File: src/rtl/univ_shift_reg_en_amisha.sv
// Universal WIDTH-bit shift register with clock enable: hold, logical shifts,
// rotates, arithmetic shift right, parallel load and synchronous clear.
module univ_shift_reg_en_amisha #(
    parameter int               WIDTH     = 8,
    parameter logic [WIDTH-1:0] RESET_VAL = {WIDTH{1'b0}}
) (
    input  logic             clk_amisha,
    input  logic             reset_amisha,
    input  logic             en_amisha,
    input  logic [2:0]       ctrl_amisha,
    input  logic [WIDTH-1:0] d_amisha,
    input  logic             sin_r_amisha,
    input  logic             sin_l_amisha,
    output logic [WIDTH-1:0] q_amisha,
    output logic             sout_msb_amisha,
    output logic             sout_lsb_amisha,
    output logic             zero_amisha,
    output logic             last_out_amisha
);

    localparam logic [2:0] CTRL_HOLD = 3'b000;
    localparam logic [2:0] CTRL_SHL  = 3'b001;
    localparam logic [2:0] CTRL_SHR  = 3'b010;
    localparam logic [2:0] CTRL_LOAD = 3'b011;
    localparam logic [2:0] CTRL_ROL  = 3'b100;
    localparam logic [2:0] CTRL_ROR  = 3'b101;
    localparam logic [2:0] CTRL_ASR  = 3'b110;
    localparam logic [2:0] CTRL_CLR  = 3'b111;

    logic [WIDTH-1:0] r_reg;
    logic [WIDTH-1:0] r_next_s;
    logic             last_out_r;
    logic             last_next_s;

    // State register: contents plus the most recently ejected bit.
    always_ff @(posedge clk_amisha or posedge reset_amisha) begin
        if (reset_amisha) begin
            r_reg      <= RESET_VAL;
            last_out_r <= 1'b0;
        end else begin
            r_reg      <= r_next_s;
            last_out_r <= last_next_s;
        end
    end

    // Next-state decode; unknown or disabled control falls back to hold.
    always_comb begin
        r_next_s    = r_reg;
        last_next_s = last_out_r;
        if (en_amisha) begin
            case (ctrl_amisha)
                CTRL_HOLD: begin
                    r_next_s    = r_reg;
                    last_next_s = last_out_r;
                end
                CTRL_SHL: begin
                    r_next_s    = {r_reg[WIDTH-2:0], sin_r_amisha};
                    last_next_s = r_reg[WIDTH-1];
                end
                CTRL_SHR: begin
                    r_next_s    = {sin_l_amisha, r_reg[WIDTH-1:1]};
                    last_next_s = r_reg[0];
                end
                CTRL_LOAD: begin
                    r_next_s    = d_amisha;
                    last_next_s = last_out_r;
                end
                CTRL_ROL: begin
                    r_next_s    = {r_reg[WIDTH-2:0], r_reg[WIDTH-1]};
                    last_next_s = r_reg[WIDTH-1];
                end
                CTRL_ROR: begin
                    r_next_s    = {r_reg[0], r_reg[WIDTH-1:1]};
                    last_next_s = r_reg[0];
                end
                CTRL_ASR: begin
                    r_next_s    = {r_reg[WIDTH-1], r_reg[WIDTH-1:1]};
                    last_next_s = r_reg[0];
                end
                CTRL_CLR: begin
                    r_next_s    = {WIDTH{1'b0}};
                    last_next_s = 1'b0;
                end
                default: begin
                    r_next_s    = r_reg;
                    last_next_s = last_out_r;
                end
            endcase
        end else begin
            r_next_s    = r_reg;
            last_next_s = last_out_r;
        end
    end

    assign q_amisha        = r_reg;
    assign sout_msb_amisha = r_reg[WIDTH-1];
    assign sout_lsb_amisha = r_reg[0];
    assign zero_amisha     = (r_reg == {WIDTH{1'b0}});
    assign last_out_amisha = last_out_r;

endmodule

File: config.mk
export PLATFORM = ihp-sg13g2
export DESIGN_NAME = univ_shift_reg_en_amisha
export DESIGN_NICKNAME = d
export VERILOG_FILES = /design/src/rtl/univ_shift_reg_en_amisha.sv
export SDC_FILE = /design/constraint.sdc
export NUM_CORES = 1
export LEC_CHECK = 0
export BUFFER_PORTS_ARGS = -buffer_cell sg13g2_buf_2
export CORE_AREA = 18 18 81 84
export CTS_CLUSTER_DIAMETER = 40
export DETAILED_ROUTE_END_ITERATION = 7
export DIE_AREA = 0 0 99 102
export SYNTH_ARGS = -nofsm -noshare
export SYNTH_HDL_FRONTEND = slang
export SYNTH_SLANG_ARGS = --single-unit
File: constraint.sdc
create_clock -name clk_amisha -period 2 [get_ports clk_amisha]
set_clock_uncertainty 0.1 [all_clocks]
set_input_delay 0.1 -clock clk_amisha [delete_from_list [all_inputs] [get_ports clk_amisha]]
set_output_delay 0.1 -clock clk_amisha [all_outputs]
set_load 0.02 [all_outputs]
File: ihp-sg13g2_excerpts/config.mk
# From ihp-sg13g2/config.mk (excerpt)
# The design's config.mk overrides what is set with ?=.
export DONT_USE_CELLS += \
sg13g2_lgcp_1 \
sg13g2_sighold \
sg13g2_slgcp_1 \
sg13g2_dfrbp_2
export IO_PLACER_V ?= Metal2
export IO_PLACER_H ?= Metal3
export MIN_ROUTING_LAYER    ?= Metal2
export MAX_ROUTING_LAYER    ?= Metal5
File: ihp-sg13g2_excerpts/tech.lef
# From ihp-sg13g2/lef/sg13g2_tech.lef (excerpt)
LAYER Metal1
  TYPE ROUTING ;
  DIRECTION HORIZONTAL ;
  PITCH 0.42 ;
  WIDTH 0.16 ;
END Metal1
LAYER Metal2
  TYPE ROUTING ;
  DIRECTION VERTICAL ;
  PITCH 0.48 ;
  WIDTH 0.20 ;
END Metal2
LAYER Metal3
  TYPE ROUTING ;
  DIRECTION HORIZONTAL ;
  PITCH 0.42 ;
  WIDTH 0.20 ;
END Metal3
LAYER Metal4
  TYPE ROUTING ;
  DIRECTION VERTICAL ;
  PITCH 0.48 ;
  WIDTH 0.20 ;
END Metal4
LAYER Metal5
  TYPE ROUTING ;
  DIRECTION HORIZONTAL ;
  PITCH 0.42 ;
  WIDTH 0.20 ;
END Metal5
# From ihp-sg13g2/lef/sg13g2_stdcell.lef (excerpt)
SITE CoreSite
  CLASS CORE ;
  SIZE 0.48 BY 3.78 ;
END CoreSite
File: ihp-sg13g2_excerpts/setRC.tcl
# From ihp-sg13g2/setRC.tcl (excerpt)
# Resistance in kohm and capacitance in pF, per um of wire. Final timing uses extracted values instead.
set_layer_rc -layer Metal2 -resistance 2.53519E-03 -capacitance 1.69121E-04
set_layer_rc -layer Metal3 -resistance 1.54329E-03 -capacitance 1.82832E-04
set_layer_rc -layer Metal4 -resistance 6.31424E-04 -capacitance 1.66454E-04
set_layer_rc -layer Metal5 -resistance 6.84051E-04 -capacitance 8.57431E-05
set_wire_rc -signal -resistance 2.07259E-03 -capacitance 1.73072E-04
set_wire_rc -clock -resistance 2.48603E-03 -capacitance 1.44812E-04
File: ihp-sg13g2_excerpts/cells.lib
/* Parts of the Liberty data used for synthesis and timing (excerpt, values as in the source).
   Cells: for some kinds of gate, the type with the most total area after synthesis of the first
   run. Some cells of the worst setup path after layout of the first run are included. Delay tables
   are given for some arcs of that path, cut to the rows and columns near its slews and loads. The
   other tables are samples, cut to their first index points. Other cells, attributes and tables are
   omitted. */
/* ihp-sg13g2/lib/sg13g2_stdcell_typ_1p20V_25C.lib */
library (sg13g2_stdcell_typ_1p20V_25C) {
  delay_model : table_lookup;
  capacitive_load_unit (1,pf);
  leakage_power_unit : "1pW";
  time_unit : "1ns";
  voltage_unit : "1V";
  input_threshold_pct_fall : 50;
  input_threshold_pct_rise : 50;
  nom_temperature : 25;
  nom_voltage : 1.2;
  output_threshold_pct_fall : 50;
  output_threshold_pct_rise : 50;
  slew_lower_threshold_pct_fall : 20;
  slew_lower_threshold_pct_rise : 20;
  slew_upper_threshold_pct_fall : 80;
  slew_upper_threshold_pct_rise : 80;
  operating_conditions (sg13g2_stdcell_typ_1p20V_25C) {
    process : 1;
    temperature : 25;
    voltage : 1.2;
  }
  power_lut_template (POWER_7x7ds1) {
    variable_1 : input_transition_time;
    variable_2 : total_output_net_capacitance;
  }
  lu_table_template (TIMING_DELAY_7x7ds1) {
    variable_1 : input_net_transition;
    variable_2 : total_output_net_capacitance;
  }
  power_lut_template (passive_POWER_7x1ds1) {
    variable_1 : input_transition_time;
  }
  cell (sg13g2_a221oi_1) {
    area : 14.5152;
    cell_leakage_power : 157.856;
    pin (Y) {
      direction : "output";
      function : "!((A1*A2)+(B1*B2)+C1)";
      max_capacitance : 0.3;
      internal_power () {
        related_pin : "C1";
        rise_power (POWER_7x7ds1) {
          index_1 ("0.0186, 0.0966");
          index_2 ("0.001, 0.0234, 0.039");
          values ( \
            "0.00379407, 0.00411218, 0.00411324", \
            "0.0036482, 0.00386888, 0.00390409" \
          );
        }
      }
    }
    pin (A1) {
      direction : "input";
      capacitance : 0.00296655;
    }
    pin (A2) {
      direction : "input";
      capacitance : 0.00300247;
    }
    pin (B1) {
      direction : "input";
      capacitance : 0.00292453;
    }
    pin (B2) {
      direction : "input";
      capacitance : 0.00302059;
    }
    pin (C1) {
      direction : "input";
      capacitance : 0.0028559;
    }
  }
  cell (sg13g2_and2_1) {
    area : 9.072;
    pin (X) {
      direction : "output";
      function : "(A*B)";
      max_capacitance : 0.3;
      timing () {
        related_pin : "B";
        timing_sense : positive_unate;
        timing_type : combinational;
        cell_rise (TIMING_DELAY_7x7ds1) {
          index_1 ("0.0966, 0.174");
          index_2 ("0.001, 0.0234");
          values ( \
            "0.101782, 0.171414", \
            "0.12286, 0.19369" \
          );
        }
      }
    }
    pin (A) {
      direction : "input";
      capacitance : 0.00254256;
    }
    pin (B) {
      direction : "input";
      capacitance : 0.00253612;
    }
  }
  cell (sg13g2_buf_2) {
    area : 9.072;
    pin (X) {
      direction : "output";
      function : "A";
      max_capacitance : 0.6;
      timing () {
        related_pin : "A";
        timing_sense : positive_unate;
        timing_type : combinational;
        cell_rise (TIMING_DELAY_7x7ds1) {
          index_1 ("0.0186, 0.0966, 0.174");
          index_2 ("0.001, 0.0468");
          values ( \
            "0.0560683, 0.126202", \
            "0.0935084, 0.164723", \
            "0.117733, 0.190429" \
          );
        }
      }
    }
    pin (A) {
      direction : "input";
      capacitance : 0.00261926;
    }
  }
  cell (sg13g2_dfrbpq_1) {
    area : 48.9888;
    cell_leakage_power : 510.516;
    pin (Q) {
      direction : "output";
      function : "IQ";
      max_capacitance : 0.3;
      timing () {
        related_pin : "CLK";
        timing_sense : non_unate;
        timing_type : rising_edge;
        cell_fall (TIMING_DELAY_7x7ds1) {
          index_1 ("0.0186, 0.0966");
          index_2 ("0.001, 0.0234, 0.039");
          values ( \
            "0.154285, 0.209118, 0.243731", \
            "0.191894, 0.246853, 0.281603" \
          );
        }
      }
    }
    pin (CLK) {
      direction : "input";
      capacitance : 0.00276968;
      internal_power () {
        rise_power (passive_POWER_7x1ds1) {
          index_1 ("0.0186, 0.0966, 0.174");
          values ( \
            "0.0110468, 0.0106605, 0.0106869" \
          );
        }
      }
    }
    pin (D) {
      direction : "input";
      capacitance : 0.00141962;
    }
    pin (RESET_B) {
      direction : "input";
      capacitance : 0.00508666;
    }
    ff (IQ,IQN) {
      clear : "RESET_B'";
      clocked_on : "CLK";
      next_state : "D";
    }
  }
  cell (sg13g2_inv_1) {
    area : 5.4432;
    cell_leakage_power : 63.0032;
    pin (Y) {
      direction : "output";
      function : "!(A)";
      max_capacitance : 0.3;
    }
    pin (A) {
      direction : "input";
      capacitance : 0.00286745;
    }
  }
  cell (sg13g2_nor4_1) {
    area : 10.8864;
    pin (Y) {
      direction : "output";
      function : "!(A+B+C+D)";
      max_capacitance : 0.3;
      timing () {
        related_pin : "B";
        timing_sense : negative_unate;
        timing_type : combinational;
        cell_rise (TIMING_DELAY_7x7ds1) {
          index_1 ("0.0966, 0.174, 0.3294");
          index_2 ("0.001, 0.0234");
          values ( \
            "0.136035, 0.404107", \
            "0.152795, 0.425111", \
            "0.176436, 0.465207" \
          );
        }
      }
    }
    pin (A) {
      direction : "input";
      capacitance : 0.00298675;
    }
    pin (B) {
      direction : "input";
      capacitance : 0.003003;
    }
    pin (C) {
      direction : "input";
      capacitance : 0.00297233;
    }
    pin (D) {
      direction : "input";
      capacitance : 0.00283259;
    }
  }
  cell (sg13g2_o21ai_1) {
    area : 9.072;
    cell_leakage_power : 126.64;
    pin (Y) {
      direction : "output";
      function : "!((A1+A2)*B1)";
      max_capacitance : 0.3;
    }
    pin (A1) {
      direction : "input";
      capacitance : 0.00337155;
    }
    pin (A2) {
      direction : "input";
      capacitance : 0.0033406;
    }
    pin (B1) {
      direction : "input";
      capacitance : 0.00320963;
    }
  }
}
# Word-level counts from Yosys, hierarchy flattened
# Cells that the tools add are included.
[totals]
inputBits = 16
ff_bits = 9
output_inout_bits = 12
[classes]
bitwise_logic = 3
mux = 2
eq_ne = 7
n_reduce_logical = 8
[ops]
columns = ["cell", "n"]
rows = [
  ["$pmux 8 s7", 1],
  ["$eq 3x3->1 const B", 4],
  ["$logic_not 8->1", 1],
  ["$eq 3x2->1 const B", 2],
  ["$reduce_and 2->1", 2],
  ["$reduce_or 2->1", 2],
  ["$eq 3x1->1 const B", 1],
  ["$logic_not 3->1", 1],
  ["$not 1->1", 3],
  ["$pmux 1 s3", 1],
  ["$reduce_and 3->1", 1],
  ["$reduce_or 3->1", 1],
]

# Longest topological paths before layout
# Gate-level depths: netlist of the first run.
[depth]
word_depth = 4
mapped_depth = 6
depth_no_buf = 4

# Least setup slack after synthesis of the first run
# OpenSTA, ideal clock, no wires.
[synth_path]
path_kind = "input-to-reg"
startpoint = "input port ctrl_amisha[2]"
endpoint = "register r_reg[6], in the netlist q_amisha[6]"
n_path_buf = 1
slack_ps = 1131
required_time_ps = 1770
cell_stages = 5
t_arrival_ps = 640
cell_sequence = "buf_8 -> nand2_2 -> o21ai_1 -> a221oi_1 -> a22oi_1"
[synth_via]
elab_chain_cells = 3
word_cells_on_any_way = 11
cone_classes = "7 x eq/ne; 1 x mux; 1 x bitwise; 2 x reduce/logical"
[synth_lines]
columns = ["element", "line_no", "source"]
rows = [
  ["start: declaration", "10", "input logic [2:0] ctrl_amisha,"],
  ["branches (longest 3 deep; another with $pmux 8 s7)", "--", ""],
  ["end signal: assignment", "41", "r_reg <= r_next_s;"],
  ["end: declaration", "30", "logic [WIDTH-1:0] r_reg;"],
]
# Several ways; the timed one is not identified.
# A chain may end at the register's enable or synchronous reset.

# Worst setup path in the final report of the first run
[layout_path]
startpoint = "register r_reg[0], in the netlist q_amisha[0]"
endpoint = "output port zero_amisha"
[layout_via]
elab_chain_cells = 1
[layout_lines]
columns = ["element", "line_no", "source"]
rows = [
  ["$logic_not 8->1", "98", "assign zero_amisha = (r_reg == {WIDTH{1'b0}});"],
  ["end: declaration", "17", "output logic zero_amisha,"],
]
# No other way between the ends.

# Cells and area after synthesis of the first run, for the excerpt's cell types
[synth_cell_usage]
columns = ["cell_type", "n", "total_area_um2"]
rows = [
  ["dfrbpq_1", 9, 440.9],
  ["a221oi_1", 7, 101.6],
  ["o21ai_1", 9, 81.6],
  ["inv_1", 13, 70.8],
  ["and2_1", 3, 27.2],
  ["nor4_1", 2, 21.8],
  ["buf_2", 2, 18.1],
  ["other types (16)", 55, 538.6],
  ["all cells", 100, 1300.6],
]

# Slew, load and delay along the final worst setup path of the first run
# Loads are pin plus wire capacitance. Wire resistance can move a delay away from a plain table lookup.
[layout_launch]
path_kind = "reg-to-output"
launch_clk_at_ns = 0.1539
[layout_path_arcs]
columns = ["cell_type", "arc", "edges", "input_wire_delay_ns", "input_transition_ns", "load_pF", "arc_delay_ns", "out_arrival_ns"]
rows = [
  ["dfrbpq_1", "CLK to Q", "rise to fall", 0.0000, 0.0510, 0.0389, 0.2587, 0.4126],
  ["nor4_1", "B to Y", "fall to rise", 0.0004, 0.1241, 0.0031, 0.1672, 0.5802],
  ["and2_1", "B to X", "rise to rise", 0.0000, 0.1204, 0.0031, 0.1148, 0.6951],
  ["buf_2", "A to X", "rise to rise", 0.0000, 0.0300, 0.0227, 0.0946, 0.7897],
]
[layout_capture]
t_arrival_ns = 0.7901
required_time_ns = 1.8000
slack_ns = 1.0099

==> results of run 1 <==
flip-flops by register name, indices dropped and copies added (netlist names):
name	cells
last_out_amisha	1
q_amisha	8
cell families after synthesis:
logic type      after synthesis  share of synthesized area (%)
xor+xnor                      3                           3.35
buf+inv                      21                           11.4
compound gates               34                           28.0
flops                         9                           33.9
simple gates                 33                           23.3
critical path, cell delays in order, from the launching register on:
cell and delay, ps:
dfrbpq_1 260, nor4_1 170, and2_1 110, buf_2 90
power by group:
| part | total [mW] | internal [mW] | switching, mW |
|---|---|---|---|
| Clock | 0.0676 | 0.0312 | 0.0363 |
| Combinational | 0.137 | 0.0585 | 0.0782 |
| Sequential | 0.303 | 0.275 | 0.0279 |
| Total | 0.507 | 0.364 | 0.142 |
cell usage after synthesis, drive strengths merged:
library cell | count | area share, %
dfrbpq | 9 | 34
a21oi | 9 | 6.3
nor3 | 4 | 2.8
o21ai | 9 | 6.3
nor2b | 3 | 2.1
or2 | 6 | 4.2
xor2 | 3 | 3.3
nor2 | 3 | 1.7
nor4 | 2 | 1.7
inv | 13 | 5.4
a221oi | 7 | 7.8
buf | 8 | 6.0
a22oi | 8 | 6.7
nand3 | 1 | 0.70
and3 | 1 | 0.98
nand3b | 2 | 2.0
nand2b | 3 | 2.1
a21o | 1 | 0.98
and2 | 3 | 2.1
nand2 | 5 | 3.1
worst max-delay path by stage:
stage                     cells past startpoint                    start                      end
after global routing                          3  q_amisha[0]$_DFFE_PP0P_              zero_amisha
after global placement                        7           ctrl_amisha[2]  q_amisha[5]$_DFFE_PP0P_
after floorplan                               5           ctrl_amisha[2]  q_amisha[6]$_DFFE_PP0P_
after detailed placement                      6           ctrl_amisha[1]  q_amisha[0]$_DFFE_PP0P_
after CTS                                     3  q_amisha[0]$_DFFE_PP0P_              zero_amisha
final                                         3  q_amisha[0]$_DFFE_PP0P_              zero_amisha
metrics by stage:
| stage | std cells | power, mW | hold WS, ps |
|---|---|---|---|
| after floorplan | 100 | 0.383 | 68.9 |
| after global placement | 126 | 0.441 | 191 |
| after detailed placement | 126 | 0.445 | 196 |
| after CTS | 130 | 0.511 | 30.6 |
| after global routing | 130 | 0.535 | 46.8 |
| final | 130 | 0.507 | 32.9 |
layer usage:
layer | vias to the layer above | global-route usage [%]
Metal2 | 384 | 12.0
Metal5 | - | 0
Metal1 | 417 | -
Metal3 | 29 | 6.13
Metal4 | 0 | 0
final cells by class:
cell class / instances / area (um^2) / area share [%]
clock inverter: 1 / 5.44 / 0.350
clock buffer: 3 / 27.2 / 1.75
sequential: 9 / 441 / 28.4
multi-input combinational: 70 / 711 / 45.8
inverter: 13 / 70.8 / 4.56
timing repair buffer: 34 / 298 / 19.2
cells in the final DEF (no fill, tap or decap), drive strengths merged, types with 3 or more instances in the layout:
master	synthesis	layout
nor3	4	4
or2	6	6
a221oi	7	7
a21oi	9	9
inv	13	14
nand2b	3	3
o21ai	9	9
dfrbpq	9	9
buf	8	37
a22oi	8	8
and2	3	3
xor2	3	3
nand2	5	5
nor2b	3	3
nor2	3	3
==> impl_metrics.yaml, run 1 <==
cts:
  clock_sinks: 9
  cts_resized: 0
  post-cts-setup-buffers: 0
  cts_root_buffer: "buf_2"
  numCtsBuffers: 3
  tritoncts: "done"
  cts_hold_buffers: 0
  cts_buffer_depth: 2
  clk_latency_ps: 150
  path_clk_slew_ps: 50
  cts_max_level: 1
global_routing:
  grt_pass1_wl_um: 4950
  antenna_found_initial: 0
  grt_pass1_vias: 800
  grt_max_degree: 9
  grt-ovfl-total: 0
  grt_use_total_pct: 4.39
pwr:
  p_leak_nw: 158
  vdd_drop_max_uv: 597
  p_per_area_mw_per_mm2: 326
floorplanning:
  taps: 0
  initial_utilization_pct: 32.4
  chipWidth_um: 99
  dieArea_mm2: 0.0101
  num_io_pins: 28
  fp-row-count: 17
  die_h_um: 102
  core_region_area_mm2: 0.00401
cells_and_area:
  fin_util_pct: 38.7
  drive_gt1_share_pct: 24.6
  n_fill_cell: 273
  diodes: 0
  area_growth_pct: 19.4
  fin_area_mm2: 0.00155
  fin_nets: 147
yosys:
  syn_area_mm2: 0.00130
  ys_seq_area_share_pct: 33.9
  ys_warn_count: 1
  synth_cells: 100
  postSynthAreaPerCell_um2: 13.0
  ys_ff_latch: 9
  ys_types: 23
  syn_nets: 116
sta:
  finalHoldViolCount: 0
  worst-slew-pin-transition_ps: 254
  slew_headroom_pct: 89.9
  setup_violations: 0
  finalCriticalPeriod_ps: 990
  finalCritPeriodShare_pct: 49.5
  clock.fmax_ghz: 1.01
  drv_fanout: 0
  report.final.slew_viol_count: 0
  rsz0062_at_grt: "no"
  fin_setup_tns_ps: 0
  setup_ws_ps: 1010
route:
  metal4WireLength_um: 152
  vias_per_cell: 6.38
  dr.pass1.iters: 4
  drtAntennaViolNets: 0
  wl_metal2_um: 1650
  routed_wl_um: 3160
  wl_per_cell_um: 24.3
  vias: 830
  drt_iter0_drc: 63
  highest_layer: "Metal4"
  drc: 0
  wl_metal3_um: 1360
worst_setup_path:
  timing.rr.start: "q_amisha[4]$_DFFE_PP0P_"
  startpoint_type: "flip-flop"
  r2r_setup_slack_ps: 1140
  arrival_ps: 790
  reg2regPathDepth: 4
  worstReg2RegEnd: "q_amisha[5]$_DFFE_PP0P_"
  crit_fanout: 7
  crit_type: "reg2out"
  critPathRequiredTime_ps: 1800
  end_kind: "output port"
place:
  portBuffers: 27
  post_dp_cell_area_mm2: 0.00152
  gp_congestion: 0.470
  dp_slack_ps: 866
  place_hpwl_um: 2580
flow_run:
  cap_violations: 0
min_path:
  holdPathEnd: "last_out_amisha$_DFFE_PP0P_"
  min-delay-path-class: "in2reg"
  min_path_cells: 2
  hold_start: "en_amisha"
run_status:
  outcome: "complete, no violations"
Note: power is estimated with default switching activity, not from simulation.
==> inputs of run 2 (changes only) <==
Settings changed: ABC_AREA set to 1.
Clock period 2 ns to 1 ns, I/O delays scaled along.
==> run 2 against run 1 <==
  * Via count shrank 13%
  * Cell area fell by 0.47%
  * Clock power is 120% higher
  * Core utilization fell by 0.18 points
  * Die area stayed put
  * First-iteration DRC count is 35% lower
  * Total power up 100%
  * Hold slack improved by 11 ps
  * Sequential power grew 100%
  * Final cell count up 9.2%
  * Worst setup slack got worse by 920 ps
  * Non-clock buffer count shrank 5
  * Critical path type unchanged
  * Largest power group unchanged
==> impl_metrics.yaml, run 2 <==
place:
  dp_cells: 138
  gp_congestion: 0.491
  post_dp_cell_area_mm2: 0.00149
  place_hpwl_um: 2310
  portBuffers: 27
worst_setup_path:
  crit_type: "reg2out"
  arrival_ps: 760
  cp_cell_sequence: "nor4_2 > and2_1 > buf_2"
  critical_path.top_delay_family: "simple AND/OR/NAND/NOR gates"
  cp_num_buf_inv: 1
  critPathRequiredTime_ps: 850
  crit_fanout: 7
  cp_slowest_cell: "dfrbpq_2"
  end_kind: "output port"
  slowest_delay_ps: 230
  startpoint_type: "flip-flop"
cells_and_area:
  fin_area_mm2: 0.00155
  area_growth_pct: 20.2
  fin_util_pct: 38.6
  final_common_cell: "nand2_1"
  diodes: 0
  multi_input_area_um2: 744
  fin_nets: 159
  drive_gt1_share_pct: 31.0
  n_fill_cell: 276
  regArea_um2: 446
  final_cell_mix: "nand2_1, buf_2, nor2_1, nand3_1, inv_1"
  stdcell_count: 142
  largest_reg_flops: 8
pwr:
  vdd_drop_max_uv: 3850
  swShare_pct: 28.5
  clock_power_share_pct: 14.2
  p_seq_share_pct: 60.4
  p_leak_nw: 158
  p_int_mw: 0.734
  p_switching_mw: 0.293
  p_per_area_mw_per_mm2: 664
  p_comb_share_pct: 25.3
global_routing:
  antenna_found_initial: 0
  grt_max_degree: 9
  grt-ovfl-total: 0
  grt_use_total_pct: 4.04
  grt_pass1_wl_um: 4470
  grt_pass1_vias: 756
floorplanning:
  taps: 0
  num_io_pins: 28
  fp-row-count: 17
  die_h_um: 102
  initial_utilization_pct: 32.1
  chipWidth_um: 99
  dieArea_mm2: 0.0101
  core_region_area_mm2: 0.00401
route:
  wl_metal2_um: 1580
  metal4WireLength_um: 19
  dr.pass1.iters: 4
  drt_iter0_drc: 41
  drtAntennaViolNets: 0
  wl_per_cell_um: 20.2
  drc: 0
  vias: 719
  vias_per_cell: 5.06
  wl_metal3_um: 1270
  routed_wl_um: 2870
  highest_layer: "Metal4"
yosys:
  ys_top_cells_by_count: "nand2_1, nor2_1, nand3_1, dfrbpq_1, inv_1"
  syn_area_mm2: 0.00129
  yosys.area.top_type: "dfrbpq_1"
  ys_seq_area_share_pct: 34.3
  ys_ff_latch: 9
  syn_nets: 129
  synth_cells: 113
  ys_warn_count: 1
  yosysTopAreaCellShare_pct: 34.3
  yosysMostFrequentCell: "nand2_1"
  postSynthAreaPerCell_um2: 11.4
  ys_types: 17
  synth.area.top_cells: "dfrbpq_1, nand2_1, nor2_1"
  synthFlopType: "dfrbpq_1"
cts:
  post-cts-setup-buffers: 0
  path_clk_slew_ps: 60
  numCtsBuffers: 3
  cts_max_level: 1
  cts_resized: 0
  tritoncts: "done"
  cts_hold_buffers: 0
  clk_latency_ps: 160
  clock_sinks: 9
  cts_root_buffer: "buf_2"
  cts_buffer_depth: 2
sta:
  finalHoldViolCount: 0
  rsz0062_at_grt: "no"
  worst-slew-pin-transition_ps: 191
  finalCritPeriodShare_pct: 91.1
  slew_headroom_pct: 92.4
  setup_violations: 0
  clock.fmax_ghz: 1.10
  fin_setup_tns_ps: 0
  drv_fanout: 0
  finalCriticalPeriod_ps: 911
  report.final.slew_viol_count: 0
flow_run:
  cap_violations: 0
run_status:
  outcome: "complete, no violations"
min_path:
  min-delay-path-class: "in2reg"
==> run 2: worst reg2reg max path: cells and delay by family, from the launching register on <==
kind                   cells  stage delay [ps]
buffers and inverters      1               50
flip-flops                 1              240
AND/OR/NAND/NOR            5              270
==> run 2: final cells by class <==
type	count	area share [%]
clock buffer	3	1.76
clock inverter	1	0.352
inverter	10	3.99
multi-input combinational	90	48.1
sequential	9	28.9
timing repair buffer	29	16.9
==> run 2: cells by family (layout without fill, tap and decap cells) <==
| family | after synthesis | in the layout | share of synthesized area [%] |
|---|---|---|---|
| flip-flops | 9 | 9 | 34.3 |
| AO/OA/AOI/OAI | 2 | 2 | 1.41 |
| AND/OR/NAND/NOR | 88 | 88 | 54.7 |
| buffers and inverters | 14 | 43 | 9.59 |
==> run 2: metal layers <==
metal | up-vias | track usage (%)
Metal1 | 414 | -
Metal2 | 299 | 9.59
Metal3 | 6 | 6.80
Metal4 | 0 | 0
Metal5 | - | 0
==> run 2: worst paths after layout <==
path / startpoint / endpoint / cells after the start / slack, ps
max: q_amisha[7]$_DFFE_PP0P_ / zero_amisha / 3 / 90
min: d_amisha[1] / q_amisha[1]$_DFFE_PP0P_ / 5 / 40
max reg2reg: q_amisha[0]$_DFFE_PP0P_ / q_amisha[7]$_DFFE_PP0P_ / 6 / 220
min reg2reg: last_out_amisha$_DFFE_PP0P_ / last_out_amisha$_DFFE_PP0P_ / 2 / 210
max in group asynchronous: reset_amisha / q_amisha[2]$_DFFE_PP0P_ / 3 / 520
min in group asynchronous: reset_amisha / q_amisha[1]$_DFFE_PP0P_ / 2 / 140
==> run 2: power groups by stage <==
stage	Clock [mW]	Sequential, mW	Combinational (mW)
finish	0.146	0.620	0.260
global route	0.173	0.629	0.293
CTS	0.154	0.608	0.263
detailed placement	0	0.616	0.262
global placement	0	0.615	0.260
floorplan	0	0.636	0.134
==> run 2: per-stage QoR <==
stage | total power, mW | worst slack [ps] | hold slack (ps)
3_3_place_gp | 0.875 | 114 | 188
2_1_floorplan | 0.770 | 220 | 138
5_1_grt | 1.09 | 4.13 | 58.2
6_report | 1.03 | 89.2 | 44.1
3_5_place_dp | 0.879 | 103 | 190
4_1_cts | 1.02 | 31.3 | 35.3
==> inputs of run 3 (changes only) <==
Settings changed: GPL_TIMING_DRIVEN set to 0.
==> run 3 against run 2 <==
  * Critical path depth unchanged
  * Clock power about the same
  * Global-route usage up 0.063 points
  * Non-clock buffer count grew 3
  * Cell area increased by 2.5%
  * Worst setup slack got worse by 23 ps
  * Critical endpoint unchanged
==> impl_metrics.yaml, run 3 (same netlist as run 2, synthesis figures left out) <==
worst_setup_path:
  arrival_ps: 780
  worstReg2RegEnd: "q_amisha[7]$_DFFE_PP0P_"
  crit_type: "reg2out"
  r2r_setup_slack_ps: 230
  critPathRequiredTime_ps: 850
  end_kind: "output port"
  startpoint_type: "flip-flop"
  reg2regPathDepth: 6
  timing.rr.start: "q_amisha[0]$_DFFE_PP0P_"
  crit_fanout: 5
floorplanning:
  dieArea_mm2: 0.0101
  die_h_um: 102
  core_region_area_mm2: 0.00401
  initial_utilization_pct: 32.1
  num_io_pins: 28
  taps: 0
  chipWidth_um: 99
  fp-row-count: 17
global_routing:
  grt_pass1_vias: 746
  grt_use_total_pct: 4.10
  grt_pass1_wl_um: 4570
  grt-ovfl-total: 0
  antenna_found_initial: 0
  grt_max_degree: 9
cts:
  clock_sinks: 9
  cts_hold_buffers: 0
  cts_root_buffer: "buf_2"
  numCtsBuffers: 3
  tritoncts: "done"
  cts_buffer_depth: 2
  cts_max_level: 1
  post-cts-setup-buffers: 0
  cts_resized: 0
  clk_latency_ps: 160
  path_clk_slew_ps: 60
cells_and_area:
  stdcell_count: 145
  fin_area_mm2: 0.00158
  final_common_cell: "nand2_1"
  area_growth_pct: 23.1
  fin_nets: 162
  final_cell_mix: "nand2_1, buf_2, nor2_1, nand3_1, inv_1"
  drive_gt1_share_pct: 29.0
  largest_reg_flops: 8
  diodes: 0
place:
  portBuffers: 26
  dp_cells: 141
  post_dp_cell_area_mm2: 0.00154
  place_hpwl_um: 2320
  gp_congestion: 0.489
flow_run:
  cap_violations: 0
pwr:
  vdd_drop_max_uv: 3070
  p_per_area_mw_per_mm2: 654
  p_leak_nw: 153
min_path:
  min-delay-path-class: "in2async"
sta:
  finalCriticalPeriod_ps: 934
  finalCritPeriodShare_pct: 93.4
  slew_headroom_pct: 90.3
  finalHoldViolCount: 0
  report.final.slew_viol_count: 0
  worst-slew-pin-transition_ps: 244
  setup_violations: 0
  drv_fanout: 0
  rsz0062_at_grt: "no"
  clock.fmax_ghz: 1.07
route:
  routed_wl_um: 2910
  drtAntennaViolNets: 0
  drc: 0
  vias_per_cell: 5.08
  wl_per_cell_um: 20.0
  dr.pass1.iters: 4
  vias: 737
  drt_iter0_drc: 73
run_status:
  outcome: "complete, no violations"
==> run 3: power by group <==
part | total [mW] | switching [mW] | internal, mW
logic | 0.272 | 0.152 | 0.120
clock network | 0.148 | 0.0848 | 0.0628
registers | 0.616 | 0.0574 | 0.559
==> run 3: worst max path at each step <==
| stage | to | slack [ps] | start | depth (start not counted) |
|---|---|---|---|---|
| after floorplan | q_amisha[7]$_DFFE_PP0P_ | 220 | q_amisha[0]$_DFFE_PP0P_ | 6 |
| after global placement | q_amisha[7]$_DFFE_PP0P_ | 120 | ctrl_amisha[0] | 9 |
| after detailed placement | q_amisha[5]$_DFFE_PP0P_ | -9 | ctrl_amisha[2] | 10 |
| after CTS | zero_amisha | 40 | q_amisha[7]$_DFFE_PP0P_ | 3 |
| after global routing | zero_amisha | 6 | q_amisha[5]$_DFFE_PP0P_ | 3 |
| final | zero_amisha | 70 | q_amisha[3]$_DFFE_PP0P_ | 3 |
==> run 3: layer usage <==
metal,wire length [um],GRT usage [%],vias up
Metal1,-,-,419
Metal2,1610,10.5,316
Metal3,1280,6.28,2
Metal4,14,0,0
Metal5,0,0,-
==> run 3: area by class of cell <==
class	count	area, um^2
repair buffers	28	250
clock buffers	3	27.2
multi-input cells	90	733
inverters	10	61.7
flip-flops and latches	9	445
fillers	288	2430
clock inverters	1	5.44
plain buffers	4	61.7
==> run 3: worst max-delay path, cell delays in order, from the launching register on <==
cell,delay [ps]
dfrbpq_1,240
nor4_1,160
and2_1,120
buf_2,100
==> run 3: through the flow <==
step	setup slack, ps	setup TNS (ps)	hold slack [ps]	power (mW)	utilization [%]
6_report	66.2	0	20.7	1.04	39.5
5_1_grt	5.55	0	23.1	1.10	39.5
4_1_cts	36.5	0	20.9	1.04	39.1
3_5_place_dp	-8.51	-18.8	189	0.890	38.3
3_3_place_gp	118	0	187	0.884	38.0
2_1_floorplan	220	0	138	0.770	-
